<file path="src/rtl/mem_access_stage.sv">
// Memory-access pipeline stage: holds one instruction, drives the data bus, forwards to decode.
// Define ADDR_ERROR_EN to trap misaligned half/word accesses instead of issuing them.
module mem_access_stage #(
  parameter int unsigned ADDR_W = 32
) (
  input  logic              clock,
  input  logic              reset,
  input  logic              ex_valid,
  input  logic [31:0]       ex_pc,
  input  logic [31:0]       ex_alu_result,
  input  logic [4:0]        ex_dest,
  input  logic              ex_reg_write,
  input  logic              ex_is_load,
  input  logic              ex_is_store,
  input  logic              ex_load_unsigned,
  input  logic [1:0]        ex_mem_size,
  input  logic [31:0]       ex_store_data,
  output logic              ms_allow_in,
  input  logic              ws_allow_in,
  output logic              data_req,
  output logic              data_wr,
  output logic [1:0]        data_size,
  output logic [ADDR_W-1:0] data_addr,
  output logic [31:0]       data_wdata,
  output logic [3:0]        data_wstrb,
  input  logic              data_addr_ok,
  input  logic              data_data_ok,
  input  logic [31:0]       data_rdata,
  output logic              ms_to_ws_valid,
  output logic [31:0]       ms_pc,
  output logic [31:0]       ms_result,
  output logic [4:0]        ms_dest,
  output logic              ms_reg_write,
  output logic              bp_valid,
  output logic [4:0]        bp_reg,
  output logic              bp_data_ready,
  output logic [31:0]       bp_data,
  output logic              ms_addr_error
);

  typedef enum logic [1:0] {StIdle, StReq, StWait, StDone} state_e;

  state_e      r_state;
  state_e      w_state_next;

  logic [31:0] r_pc;
  logic [31:0] r_addr;
  logic [31:0] r_result;
  logic [31:0] r_store_data;
  logic [4:0]  r_dest;
  logic [1:0]  r_mem_size;
  logic        r_reg_write;
  logic        r_is_load;
  logic        r_is_store;
  logic        r_load_unsigned;
  logic        r_addr_error;

  logic        w_accept;
  logic        w_ex_mem;
  logic        w_ex_misaligned;
  logic        w_load_done;
  logic [7:0]  w_rdata_byte;
  logic [15:0] w_rdata_half;
  logic [31:0] w_load_data;

  assign w_accept    = ex_valid && ms_allow_in;
  assign w_ex_mem    = ex_is_load || ex_is_store;
  assign w_load_done = (r_state == StWait) && data_data_ok && r_is_load;

`ifdef ADDR_ERROR_EN
  assign w_ex_misaligned = w_ex_mem &&
                           (((ex_mem_size == 2'd1) && ex_alu_result[0]) ||
                            ((ex_mem_size == 2'd2) && (ex_alu_result[1:0] != 2'b00)));
`else
  assign w_ex_misaligned = 1'b0;
`endif

  always_comb begin
    w_state_next = r_state;
    case (r_state)
      StIdle:  w_state_next = StIdle;
      StReq:   if (data_addr_ok) w_state_next = StWait;
      StWait:  if (data_data_ok) w_state_next = StDone;
      StDone:  if (ws_allow_in) w_state_next = StIdle;
      default: w_state_next = StIdle;
    endcase
    // A new instruction overrides the hand-off from DONE
    if (w_accept) begin
      w_state_next = (w_ex_mem && !w_ex_misaligned) ? StReq : StDone;
    end
  end

  always_ff @(posedge clock) begin
    if (reset) begin
      r_state <= StIdle;
    end else begin
      r_state <= w_state_next;
    end
  end

  always_ff @(posedge clock) begin
    if (reset) begin
      r_reg_write  <= 1'b0;
      r_addr_error <= 1'b0;
    end else if (w_accept) begin
      r_reg_write  <= ex_reg_write && !w_ex_misaligned;
      r_addr_error <= w_ex_misaligned;
    end
  end

  always_ff @(posedge clock) begin
    if (w_accept) begin
      r_pc            <= ex_pc;
      r_addr          <= ex_alu_result;
      r_result        <= ex_alu_result;
      r_store_data    <= ex_store_data;
      r_dest          <= ex_dest;
      r_mem_size      <= ex_mem_size;
      r_is_load       <= ex_is_load;
      r_is_store      <= ex_is_store;
      r_load_unsigned <= ex_load_unsigned;
    end else if (w_load_done) begin
      r_result <= w_load_data;
    end
  end

  always_comb begin
    w_rdata_byte = data_rdata[{r_addr[1:0], 3'b000} +: 8];
    w_rdata_half = r_addr[1] ? data_rdata[31:16] : data_rdata[15:0];
    case (r_mem_size)
      2'd0:    w_load_data = {{24{w_rdata_byte[7] & ~r_load_unsigned}}, w_rdata_byte};
      2'd1:    w_load_data = {{16{w_rdata_half[15] & ~r_load_unsigned}}, w_rdata_half};
      default: w_load_data = data_rdata;
    endcase
  end

  // Narrow stores replicate across all lanes; the strobe picks the live one
  always_comb begin
    case (r_mem_size)
      2'd0: begin
        data_wdata = {4{r_store_data[7:0]}};
        data_wstrb = 4'b0001 << r_addr[1:0];
      end
      2'd1: begin
        data_wdata = {2{r_store_data[15:0]}};
        data_wstrb = 4'b0011 << {r_addr[1], 1'b0};
      end
      default: begin
        data_wdata = r_store_data;
        data_wstrb = 4'hf;
      end
    endcase
  end

  assign ms_allow_in    = (r_state == StIdle) || ((r_state == StDone) && ws_allow_in);
  assign data_req       = (r_state == StReq);
  assign data_wr        = r_is_store;
  assign data_size      = r_mem_size;
  assign data_addr      = ADDR_W'(r_addr);
  assign ms_to_ws_valid = (r_state == StDone);
  assign ms_pc          = r_pc;
  assign ms_result      = r_result;
  assign ms_dest        = r_dest;
  assign ms_reg_write   = r_reg_write;
  assign bp_valid       = (r_state != StIdle) && r_reg_write;
  assign bp_reg         = r_dest;
  assign bp_data_ready  = (r_state == StDone);
  assign bp_data        = r_result;
  assign ms_addr_error  = r_addr_error && (r_state == StDone);

endmodule
</file>
<file path="config.mk">
export PLATFORM = ihp-sg13g2
export DESIGN_NAME = mem_access_stage
export DESIGN_NICKNAME = d
export VERILOG_FILES = /design/src/rtl/mem_access_stage.sv
export SDC_FILE = /design/constraint.sdc
export NUM_CORES = 1
export LEC_CHECK = 0
export ABC_AREA = 1
export BUFFER_PORTS_ARGS = -buffer_cell sg13g2_buf_2
export CORE_MARGIN = 20
export CORE_UTILIZATION = 54
export CTS_CLUSTER_SIZE = 5
export DETAILED_ROUTE_END_ITERATION = 12
export GPL_ROUTABILITY_DRIVEN = 0
export HOLD_SLACK_MARGIN = 0.1
export PLACE_DENSITY = 0.88
export SETUP_SLACK_MARGIN = 0.02
export SLEW_MARGIN = 30
export SYNTH_ARGS = -nofsm -noshare
export SYNTH_HDL_FRONTEND = slang
export SYNTH_SLANG_ARGS = --single-unit
</file>
<file path="constraint.sdc">
create_clock -name clock -period 3.15 [get_ports clock]
set_input_delay 0.63 -clock clock [delete_from_list [all_inputs] [get_ports clock]]
set_output_delay 0.63 -clock clock [all_outputs]
set_load 0.01 [all_outputs]
</file>
==> results.py, run 1 <==
metrics = {
    "clock_tree": {
        "tritoncts": "built",
        "postCtsSetupBuffers": 0,
        "postCtsResizedCells": 0,
        "cts_inserted_buffers": 49,
        "clk_latency_ns": 0.37,
        "clkSinkCount": 141,
        "htreeDepth": 5,
        "clk_pin_slew_ns": 0.02,
        "clockBufferDepth": 3,
        "cts_hold_buf": 0,
        "cts_root_buf": "buf_8",
    },
    "finish": {
        "fin_area_mm2": 0.0179,
        "num_antenna_cells": 0,
        "n_fill_cell": 1031,
        "drive_gt1_share_pct": 31.5,
        "num-nets-final": 1399,
        "syn_to_final_growth_pct": 35.7,
        "fin_util_pct": 75.8,
    },
    "worst_setup_path": {
        "worstPathArrival_ns": 1.52,
        "critPathLaunchType": "register",
        "crit-reg2reg-capture": "bp_data[28]",
        "cp.required_ns": 2.52,
        "cp_max_fo": 6,
        "reg2reg_from": "r_state[1]",
        "endpoint_kind": "output pin",
        "crit_type": "register to output pin",
        "r2r_slack_ns": 1.45,
        "r2r_cells": 10,
    },
    "synthesis": {
        "ys.warnings.count": 1,
        "ys_ff_latch": 141,
        "synth_ff_type": "dfrbpq_1",
        "synth_area_leaders": "dfrbpq_1 (52%), mux2_1 (9.8%), nand2_1 (9.7%)",
        "synth_top_cell_by_area": "dfrbpq_1",
        "synthDistinctLibCells": 29,
        "synth.avg_cell_area_um2": 17.0,
        "synth_area_mm2": 0.0132,
        "synth.top_cell.area_share_pct": 52.4,
        "syn_inst": 773,
        "synth-seq-area-share_pct": 52.4,
    },
    "detailed_routing": {
        "drt_iter0_drc": 333,
        "wl_metal4_um": 863,
        "routed.top_layer": "Metal4",
        "ant_nets": 0,
        "first_pass_iters": 4,
        "drc": 0,
        "wl_metal2_mm": 18.0,
        "drt-total-wl_mm": 33.6,
        "wl_metal3_mm": 14.7,
        "wl_per_cell_um": 26.6,
        "routed_via_density": 5.06,
        "vias": 6402,
    },
    "floorplanning": {
        "chipHeight_um": 196,
        "io_pins": 329,
        "rows": 40,
        "die-area_mm2": 0.0385,
        "die_w_um": 196,
        "coreArea_mm2": 0.0236,
        "start_util_pct": 55.8,
        "taps": 0,
    },
    "outcome": {
        "outcome": "finished with violations",
        "violations": "fanout limit",
    },
    "worst_hold_path": {
        "hp-class": "register to register",
        "whs_path_depth": 2,
        "hold_end": "data_addr[25]",
        "worstHoldStart": "data_addr[25]",
    },
    "sta": {
        "tns_ns": 0,
        "max_freq_ghz": 0.464,
        "tightest_slew_ns": 0.402,
        "final_hold_viol_count": 0,
        "setup_viol": 0,
        "finalMaxSlewViolations": 0,
        "rsz0062_at_grt": "false",
        "relSlewSlack_pct": 84.0,
        "drv_fanout": 1,
        "skew_ns": 0.00645,
        "final.period_utilization_pct": 68.4,
        "fin_crit_ns": 2.15,
    },
    "global_routing": {
        "track_usage_pct": 11.5,
        "antenna_found_initial": 0,
        "grt-ovfl-total": 0,
        "grt_pass1_vias": 6661,
        "grt_max_degree": 17,
        "grt_first_pass_wirelength_mm": 49.2,
    },
    "place": {
        "port_buffers": 327,
        "hpwl_mm": 27.5,
        "postPlaceCellArea_mm2": 0.0163,
    },
    "flow_run": {
        "maxCapViolations": 0,
    },
    "power_and_ir_drop": {
        "leakage_nw": 499,
        "ir_worst_vdd_uv": 9070,
        "pwr_density_cell_mw_per_mm2": 529,
    },
}
where the power goes:
group	switching (mW)	internal [mW]	total, mW
clock network	0.652	1.52	2.17
registers	0.389	3.65	4.04
logic	1.75	1.50	3.25
total	2.79	6.67	9.46
how the worst max path moves through the flow:
stage	startpoint	to	slack, ns	cells past startpoint
final	data_size[0]	data_wdata[15]	1.0	7
after global routing	data_size[0]	data_wdata[15]	0.83	7
after floorplan	data_size[1]	data_wdata[22]	1.64	4
after global placement	ws_allow_in	ms_pc[13]	1.21	8
after detailed placement	ws_allow_in	ms_pc[0]	1.13	8
after CTS	data_size[0]	data_wdata[15]	0.97	7
cell families (layout without fill, tap and decap cells):
family	Yosys count	after routing	share of synthesized area, %
AOI/OAI and AO/OA	97	97	6.94
muxes	71	71	9.78
buffers and inverters	153	505	12.2
DFF	141	141	52.4
xor gates and xnor gates	1	1	0.110
other	2	142	0.110
and+or+nand+nor	308	308	18.4
Yosys cell counts, types with 2 or more instances:
cell / count
nand3_1: 33
dfrbpq_1: 141
inv_2: 2
buf_8: 10
inv_1: 58
and2_1: 9
nand2_1: 176
buf_1: 53
buf_2: 9
mux2_1: 71
nor2b_1: 19
nand2b_1: 4
a22oi_1: 16
inv_4: 2
o21ai_1: 42
buf_4: 9
nor2_1: 48
nand2_2: 4
nor2_2: 12
buf_16: 9
a21oi_1: 38
metal layers:
metal	vias up	GRT usage (%)
Metal5	-	0
Metal4	0	0.126
Metal3	129	18.0
Metal2	2885	29.0
Metal1	3388	-
cell type report:
type / count / area, µm² / area share, %
multi-input cells: 477 / 4640 / 26.0
flip-flops and latches: 141 / 6910 / 38.6
repair buffers: 380 / 3350 / 18.7
inverters: 63 / 370 / 2.07
clock inverters: 13 / 70.8 / 0.396
clock buffers: 49 / 1500 / 8.42
tie cells: 142 / 1030 / 5.77
layout by cell type, fill, tap and decap left out, types with 12 or more instances in the layout:
master      n
buf_2     327
nor2_2     12
buf_1      53
inv_1      71
dfrbpq_1  141
mux2_1     71
buf_16     16
a21oi_1    38
nor2b_1    19
nand3_1    33
nand2_1   176
a22oi_1    16
tiehi     141
nor2_1     48
o21ai_1    42
buf_8      33
worst max-delay path, cell delays in order, from the launching register on:
cell and delay [ns]:
dfrbpq_1 0.22, nor2_2 0.17, buf_1 0.18, buf_1 0.16
buf_1 0.16, nand2_1 0.10, o21ai_1 0.06, buf_2 0.11
metrics by stage:
step	hold WS, ns	cells	power [mW]	setup slack [ns]
final	0.287	1265	9.46	0.996
after global routing	0.305	1265	9.96	0.830
after CTS	0.287	1265	9.50	0.970
after detailed placement	0.279	1203	7.29	1.13
after global placement	0.277	1203	7.19	1.21
after floorplan	0.268	913	6.21	1.64
Note: power is estimated with default switching activity, not from simulation.
==> inputs of run 2 (changes only) <==
CORE_UTILIZATION = 50   (was 54)
PLACE_DENSITY = 0.82   (was 0.88)
clock period = 2.2 ns   (was 3.15 ns; I/O delays follow)
==> results.py, run 2 (synthesized netlist as in run 1, its figures left out) <==
metrics = {
    "finish": {
        "drive_gt1_share_pct": 31.5,
        "fin_util_pct": 69.8,
        "num-nets-final": 1406,
        "ff_latch_area_mm2": 0.00691,
        "final_cells": 1272,
        "num_antenna_cells": 0,
        "syn_to_final_growth_pct": 36.1,
        "multiInputGateArea_mm2": 0.00464,
        "final_cell_mix": "buf_2 (329), nand2_1 (176), dfrbpq_1 (141), tiehi (141)",
        "n_fill_cell": 1235,
        "final_common_cell": "buf_2",
    },
    "floorplanning": {
        "coreArea_mm2": 0.0257,
        "chipHeight_um": 202,
        "io_pins": 329,
        "die_w_um": 202,
        "rows": 42,
        "start_util_pct": 51.3,
        "taps": 0,
        "die-area_mm2": 0.0409,
    },
    "worst_setup_path": {
        "cp.required_ns": 1.76,
        "critPathLaunchType": "register",
        "crit_family": "buffers and inverters",
        "r2r_slack_ns": 0.69,
        "crit_chain": "buf_1 > buf_1 > buf_1 > mux2_1 > buf_2",
        "crit_type": "register to output pin",
        "slowest_delay_ns": 0.25,
        "worstPathArrival_ns": 1.54,
        "cpMostUsedCell": "buf_1",
        "startpoint": "data_size[1]",
        "cp_num_buf_inv": 4,
        "reg2reg_from": "data_size[1]",
        "crit_slowest_cell": "buf_1",
        "r2r_cells": 12,
        "endpoint_kind": "output pin",
        "cp_max_fo": 8,
        "crit-reg2reg-capture": "bp_data[30]",
    },
    "outcome": {
        "violations": "fanout limit",
        "outcome": "finished with violations",
    },
    "power_and_ir_drop": {
        "pwr_density_cell_mw_per_mm2": 756,
        "leakage_nw": 617,
        "ir_worst_vdd_uv": 13900,
    },
    "sta": {
        "final_hold_viol_count": 0,
        "finalMaxSlewViolations": 0,
        "drv_fanout": 1,
        "final.period_utilization_pct": 89.9,
        "relSlewSlack_pct": 80.8,
        "tns_ns": 0,
        "setup_viol": 0,
        "rsz0062_at_grt": "false",
        "skew_ns": 0.00768,
        "max_freq_ghz": 0.506,
        "tightest_slew_ns": 0.482,
        "fin_crit_ns": 1.98,
    },
    "clock_tree": {
        "clk_pin_slew_ns": 0.02,
        "postCtsResizedCells": 0,
        "clk_latency_ns": 0.37,
        "htreeDepth": 5,
        "clockBufferDepth": 3,
        "tritoncts": "built",
        "cts_hold_buf": 0,
        "cts_inserted_buffers": 49,
        "postCtsSetupBuffers": 0,
        "cts_root_buf": "buf_8",
        "clkSinkCount": 141,
    },
    "detailed_routing": {
        "drt-total-wl_mm": 33.3,
        "vias": 6239,
        "routed_via_density": 4.90,
        "drt_iter0_drc": 324,
        "first_pass_iters": 4,
        "ant_nets": 0,
        "wl_per_cell_um": 26.2,
        "drc": 0,
    },
    "global_routing": {
        "track_usage_pct": 10.6,
        "grt_max_degree": 17,
        "grt-ovfl-total": 0,
        "grt_pass1_vias": 6510,
        "grt_first_pass_wirelength_mm": 48.6,
        "antenna_found_initial": 0,
    },
    "worst_hold_path": {
        "worstHoldStart": "reset",
        "hold_end": "r_state[1]",
        "hp-class": "primary input to register",
        "whs_path_depth": 2,
    },
    "place": {
        "hpwl_mm": 27.5,
        "port_buffers": 327,
        "dpl.cell_count": 1210,
    },
    "flow_run": {
        "maxCapViolations": 0,
    },
}
[run 2: cell count changes in the layout (fill, tap and decap cells not counted)]
cell,before,now
buf_1,53,58
buf_2,327,329
[run 2: power breakdown]
group	internal, mW	switching (mW)	total, mW
Combinational	2.17	2.51	4.68
Clock	2.17	0.932	3.10
Sequential	5.23	0.541	5.77
Total	9.57	3.98	13.6
[run 2: how the worst max path moves through the flow]
stage | end | slack [ns] | cells after the start
final | data_wdata[22] | 0.22 | 5
after CTS | data_wdata[22] | 0.18 | 5
after floorplan | data_wdata[22] | 0.88 | 4
after detailed placement | ms_pc[20] | 0.50 | 8
after global routing | data_wdata[22] | 0.11 | 5
after global placement | ms_pc[19] | 0.53 | 8
[run 2: area by class of cell]
type	count	area share (%)
multi-input combinational	477	25.9
clock buffer	49	8.39
inverter	63	2.06
tie	142	5.75
clock inverter	13	0.395
timing repair buffer	387	19.0
sequential	141	38.5
[run 2: per-layer routing]
layer	wire length, µm	part of all wire [%]	global-route usage [%]	vias to the layer above
Metal1	-	-	-	3397
Metal2	18000	54	26.7	2750
Metal3	14700	44	16.8	92
Metal4	612	1.8	0.107	0
Metal5	0	0	0	-
[run 2: metrics by stage]
step                cell area (µm²)  hold WS, ns  worst slack (ns)  total power, mW
global placement              16400        0.277             0.530             10.4
finish                        17900        0.204             0.222             13.6
floorplan                     14200        0.268             0.877             8.89
CTS                           17900        0.178             0.178             13.6
global route                  17900        0.171             0.108             14.3
detailed placement            16400        0.282             0.501             10.5
[run 2: worst reg2reg max path: cells and delay by family (launching register included)]
kind                   cells  stage delay [ns]
flip-flops                 1             0.18
AO/OA/AOI/OAI              1             0.06
AND/OR/NAND/NOR            7             0.58
buffers and inverters      4             0.56
==> inputs of run 3 (changes only) <==
ABC_AREA = default   (was 1)
CORE_UTILIZATION = 49   (was 50)
SLEW_MARGIN = default   (was 30)
==> results.py, run 3 <==
metrics = {
    "outcome": {
        "outcome": "finished with violations",
        "violations": "fanout limit",
    },
    "worst_setup_path": {
        "startpoint": "data_size[0]",
        "reg2reg_from": "data_addr[1]",
        "worstPathArrival_ns": 1.37,
        "critPathLaunchType": "register",
        "cp.required_ns": 1.76,
        "crit_slowest_cell": "buf_1",
        "r2r_slack_ns": 0.64,
        "cp_max_fo": 8,
        "slowest_delay_ns": 0.20,
        "cp_num_buf_inv": 4,
        "crit_chain": "buf_1 > inv_1 > buf_1 > a21oi_1 > o21ai_1 > buf_2",
        "endpoint_kind": "output pin",
        "cpMostUsedCell": "buf_1",
        "crit_family": "buffers and inverters",
        "crit_type": "register to output pin",
    },
    "finish": {
        "num_antenna_cells": 0,
        "final_cell_mix": "buf_2 (327), dfrbpq_1 (141), tiehi (141), mux2_1 (97), o21ai_1 (87)",
        "final_common_cell": "buf_2",
        "syn_to_final_growth_pct": 42.0,
        "drive_gt1_share_pct": 32.9,
        "final_cells": 1158,
        "num-nets-final": 1292,
        "fin_area_mm2": 0.0176,
    },
    "floorplanning": {
        "taps": 0,
        "io_pins": 329,
        "rows": 41,
        "die-area_mm2": 0.0397,
        "coreArea_mm2": 0.0246,
        "die_w_um": 199,
        "chipHeight_um": 199,
        "start_util_pct": 50.5,
    },
    "synthesis": {
        "syn_inst": 657,
        "synth_area_mm2": 0.0124,
        "synth.top_cell.area_share_pct": 55.6,
        "ys_ff_latch": 141,
        "synthDistinctLibCells": 33,
        "synth_area_leaders": "dfrbpq_1 (56%), mux2_1 (14%), o21ai_1 (6.4%)",
        "synth_top_cell_by_area": "dfrbpq_1",
        "synth-seq-area-share_pct": 55.6,
        "ys.warnings.count": 1,
        "ys_top_cells_by_count": "dfrbpq_1 (141), mux2_1 (97), o21ai_1 (87), buf_1 (78), nand2_1 (63)",
        "synth.avg_cell_area_um2": 18.9,
        "synth.most_common_cell": "dfrbpq_1",
        "synth_ff_type": "dfrbpq_1",
    },
    "sta": {
        "final_hold_viol_count": 0,
        "relSlewSlack_pct": 82.7,
        "final.period_utilization_pct": 82.5,
        "tightest_slew_ns": 0.434,
        "skew_ns": 0.0119,
        "fin_crit_ns": 1.81,
        "rsz0062_at_grt": "false",
        "max_freq_ghz": 0.551,
        "setup_viol": 0,
        "tns_ns": 0,
        "finalMaxSlewViolations": 0,
        "fin_ws_ns": 0.386,
        "timing.hold.ws_ns": 0.214,
        "drv_fanout": 1,
    },
    "power_and_ir_drop": {
        "pwr_density_cell_mw_per_mm2": 532,
        "leakage_nw": 573,
        "ir_worst_vdd_uv": 6880,
    },
    "global_routing": {
        "antenna_found_initial": 0,
        "grt_first_pass_wirelength_mm": 49.1,
        "grt_max_degree": 17,
        "grt-ovfl-total": 0,
        "track_usage_pct": 11.4,
        "grt_pass1_vias": 6338,
    },
    "place": {
        "postPlaceCellArea_mm2": 0.0161,
        "port_buffers": 327,
        "place_ws_ns": 0.549,
        "dpl.cell_count": 1096,
        "hpwl_mm": 27.8,
    },
    "worst_hold_path": {
        "worstHoldStart": "reset",
        "hp-class": "primary input to register",
    },
    "detailed_routing": {
        "ant_nets": 0,
        "routed_via_density": 5.26,
        "wl_per_cell_um": 30.0,
        "drt_iter0_drc": 399,
        "first_pass_iters": 5,
        "drt-total-wl_mm": 34.8,
        "drc": 0,
        "vias": 6094,
    },
    "clock_tree": {
        "clockBufferDepth": 3,
        "tritoncts": "built",
        "clkSinkCount": 141,
        "postCtsResizedCells": 0,
        "cts_root_buf": "buf_8",
        "htreeDepth": 5,
        "postCtsSetupBuffers": 0,
        "cts_inserted_buffers": 49,
        "clk_latency_ns": 0.37,
        "cts_hold_buf": 0,
        "clk_pin_slew_ns": 0.03,
    },
    "flow_run": {
        "maxCapViolations": 0,
    },
}
-- run 3: path summary, 6_finish.rpt --
path / end / cells after the start
worst max-delay path: data_wdata[29] / 6
worst min-delay path: ms_reg_write / 2
worst max register to register: bp_data[3] / 8
worst min register to register: data_addr[30] / 2
-- run 3: power breakdown --
group,switching [mW],internal (mW)
combinational,0.948,0.917
clock,0.940,2.17
sequential,0.263,4.15
-- run 3: final cells by class --
| type | count | area (µm²) |
|---|---|---|
| tie | 142 | 1030 |
| clock inverter | 13 | 70.8 |
| sequential | 141 | 6910 |
| multi-input combinational | 382 | 4470 |
| fill | 1117 | 6980 |
| clock buffer | 49 | 1500 |
| timing repair buffer | 394 | 3460 |
| inverter | 37 | 201 |
-- run 3: stage by stage --
step	power (mW)	util, %
after global placement	6.23	65.3
final	9.39	71.7
after global routing	9.75	71.7
after detailed placement	6.28	65.3
after floorplan	5.40	-
after CTS	9.43	71.7
-- run 3: cell families (layout without fill, tap and decap cells) --
kind of cell	after synthesis	count (layout)	share of synthesized area, %
flip-flops	141	141	55.6
other	2	142	0.117
multiplexers	98	98	14.5
buffers and inverters	132	493	8.32
AND/OR/NAND/NOR	136	136	9.83
AO/OA/AOI/OAI	148	148	11.7
-- run 3: per-layer routing --
layer | vias to the layer above | wire [µm] | track usage, %
Metal3 | 148 | 15600 | 17.8
Metal1 | 3194 | - | -
Metal4 | 0 | 1070 | 0.339
Metal2 | 2752 | 18100 | 28.5
Metal5 | - | 0 | 0
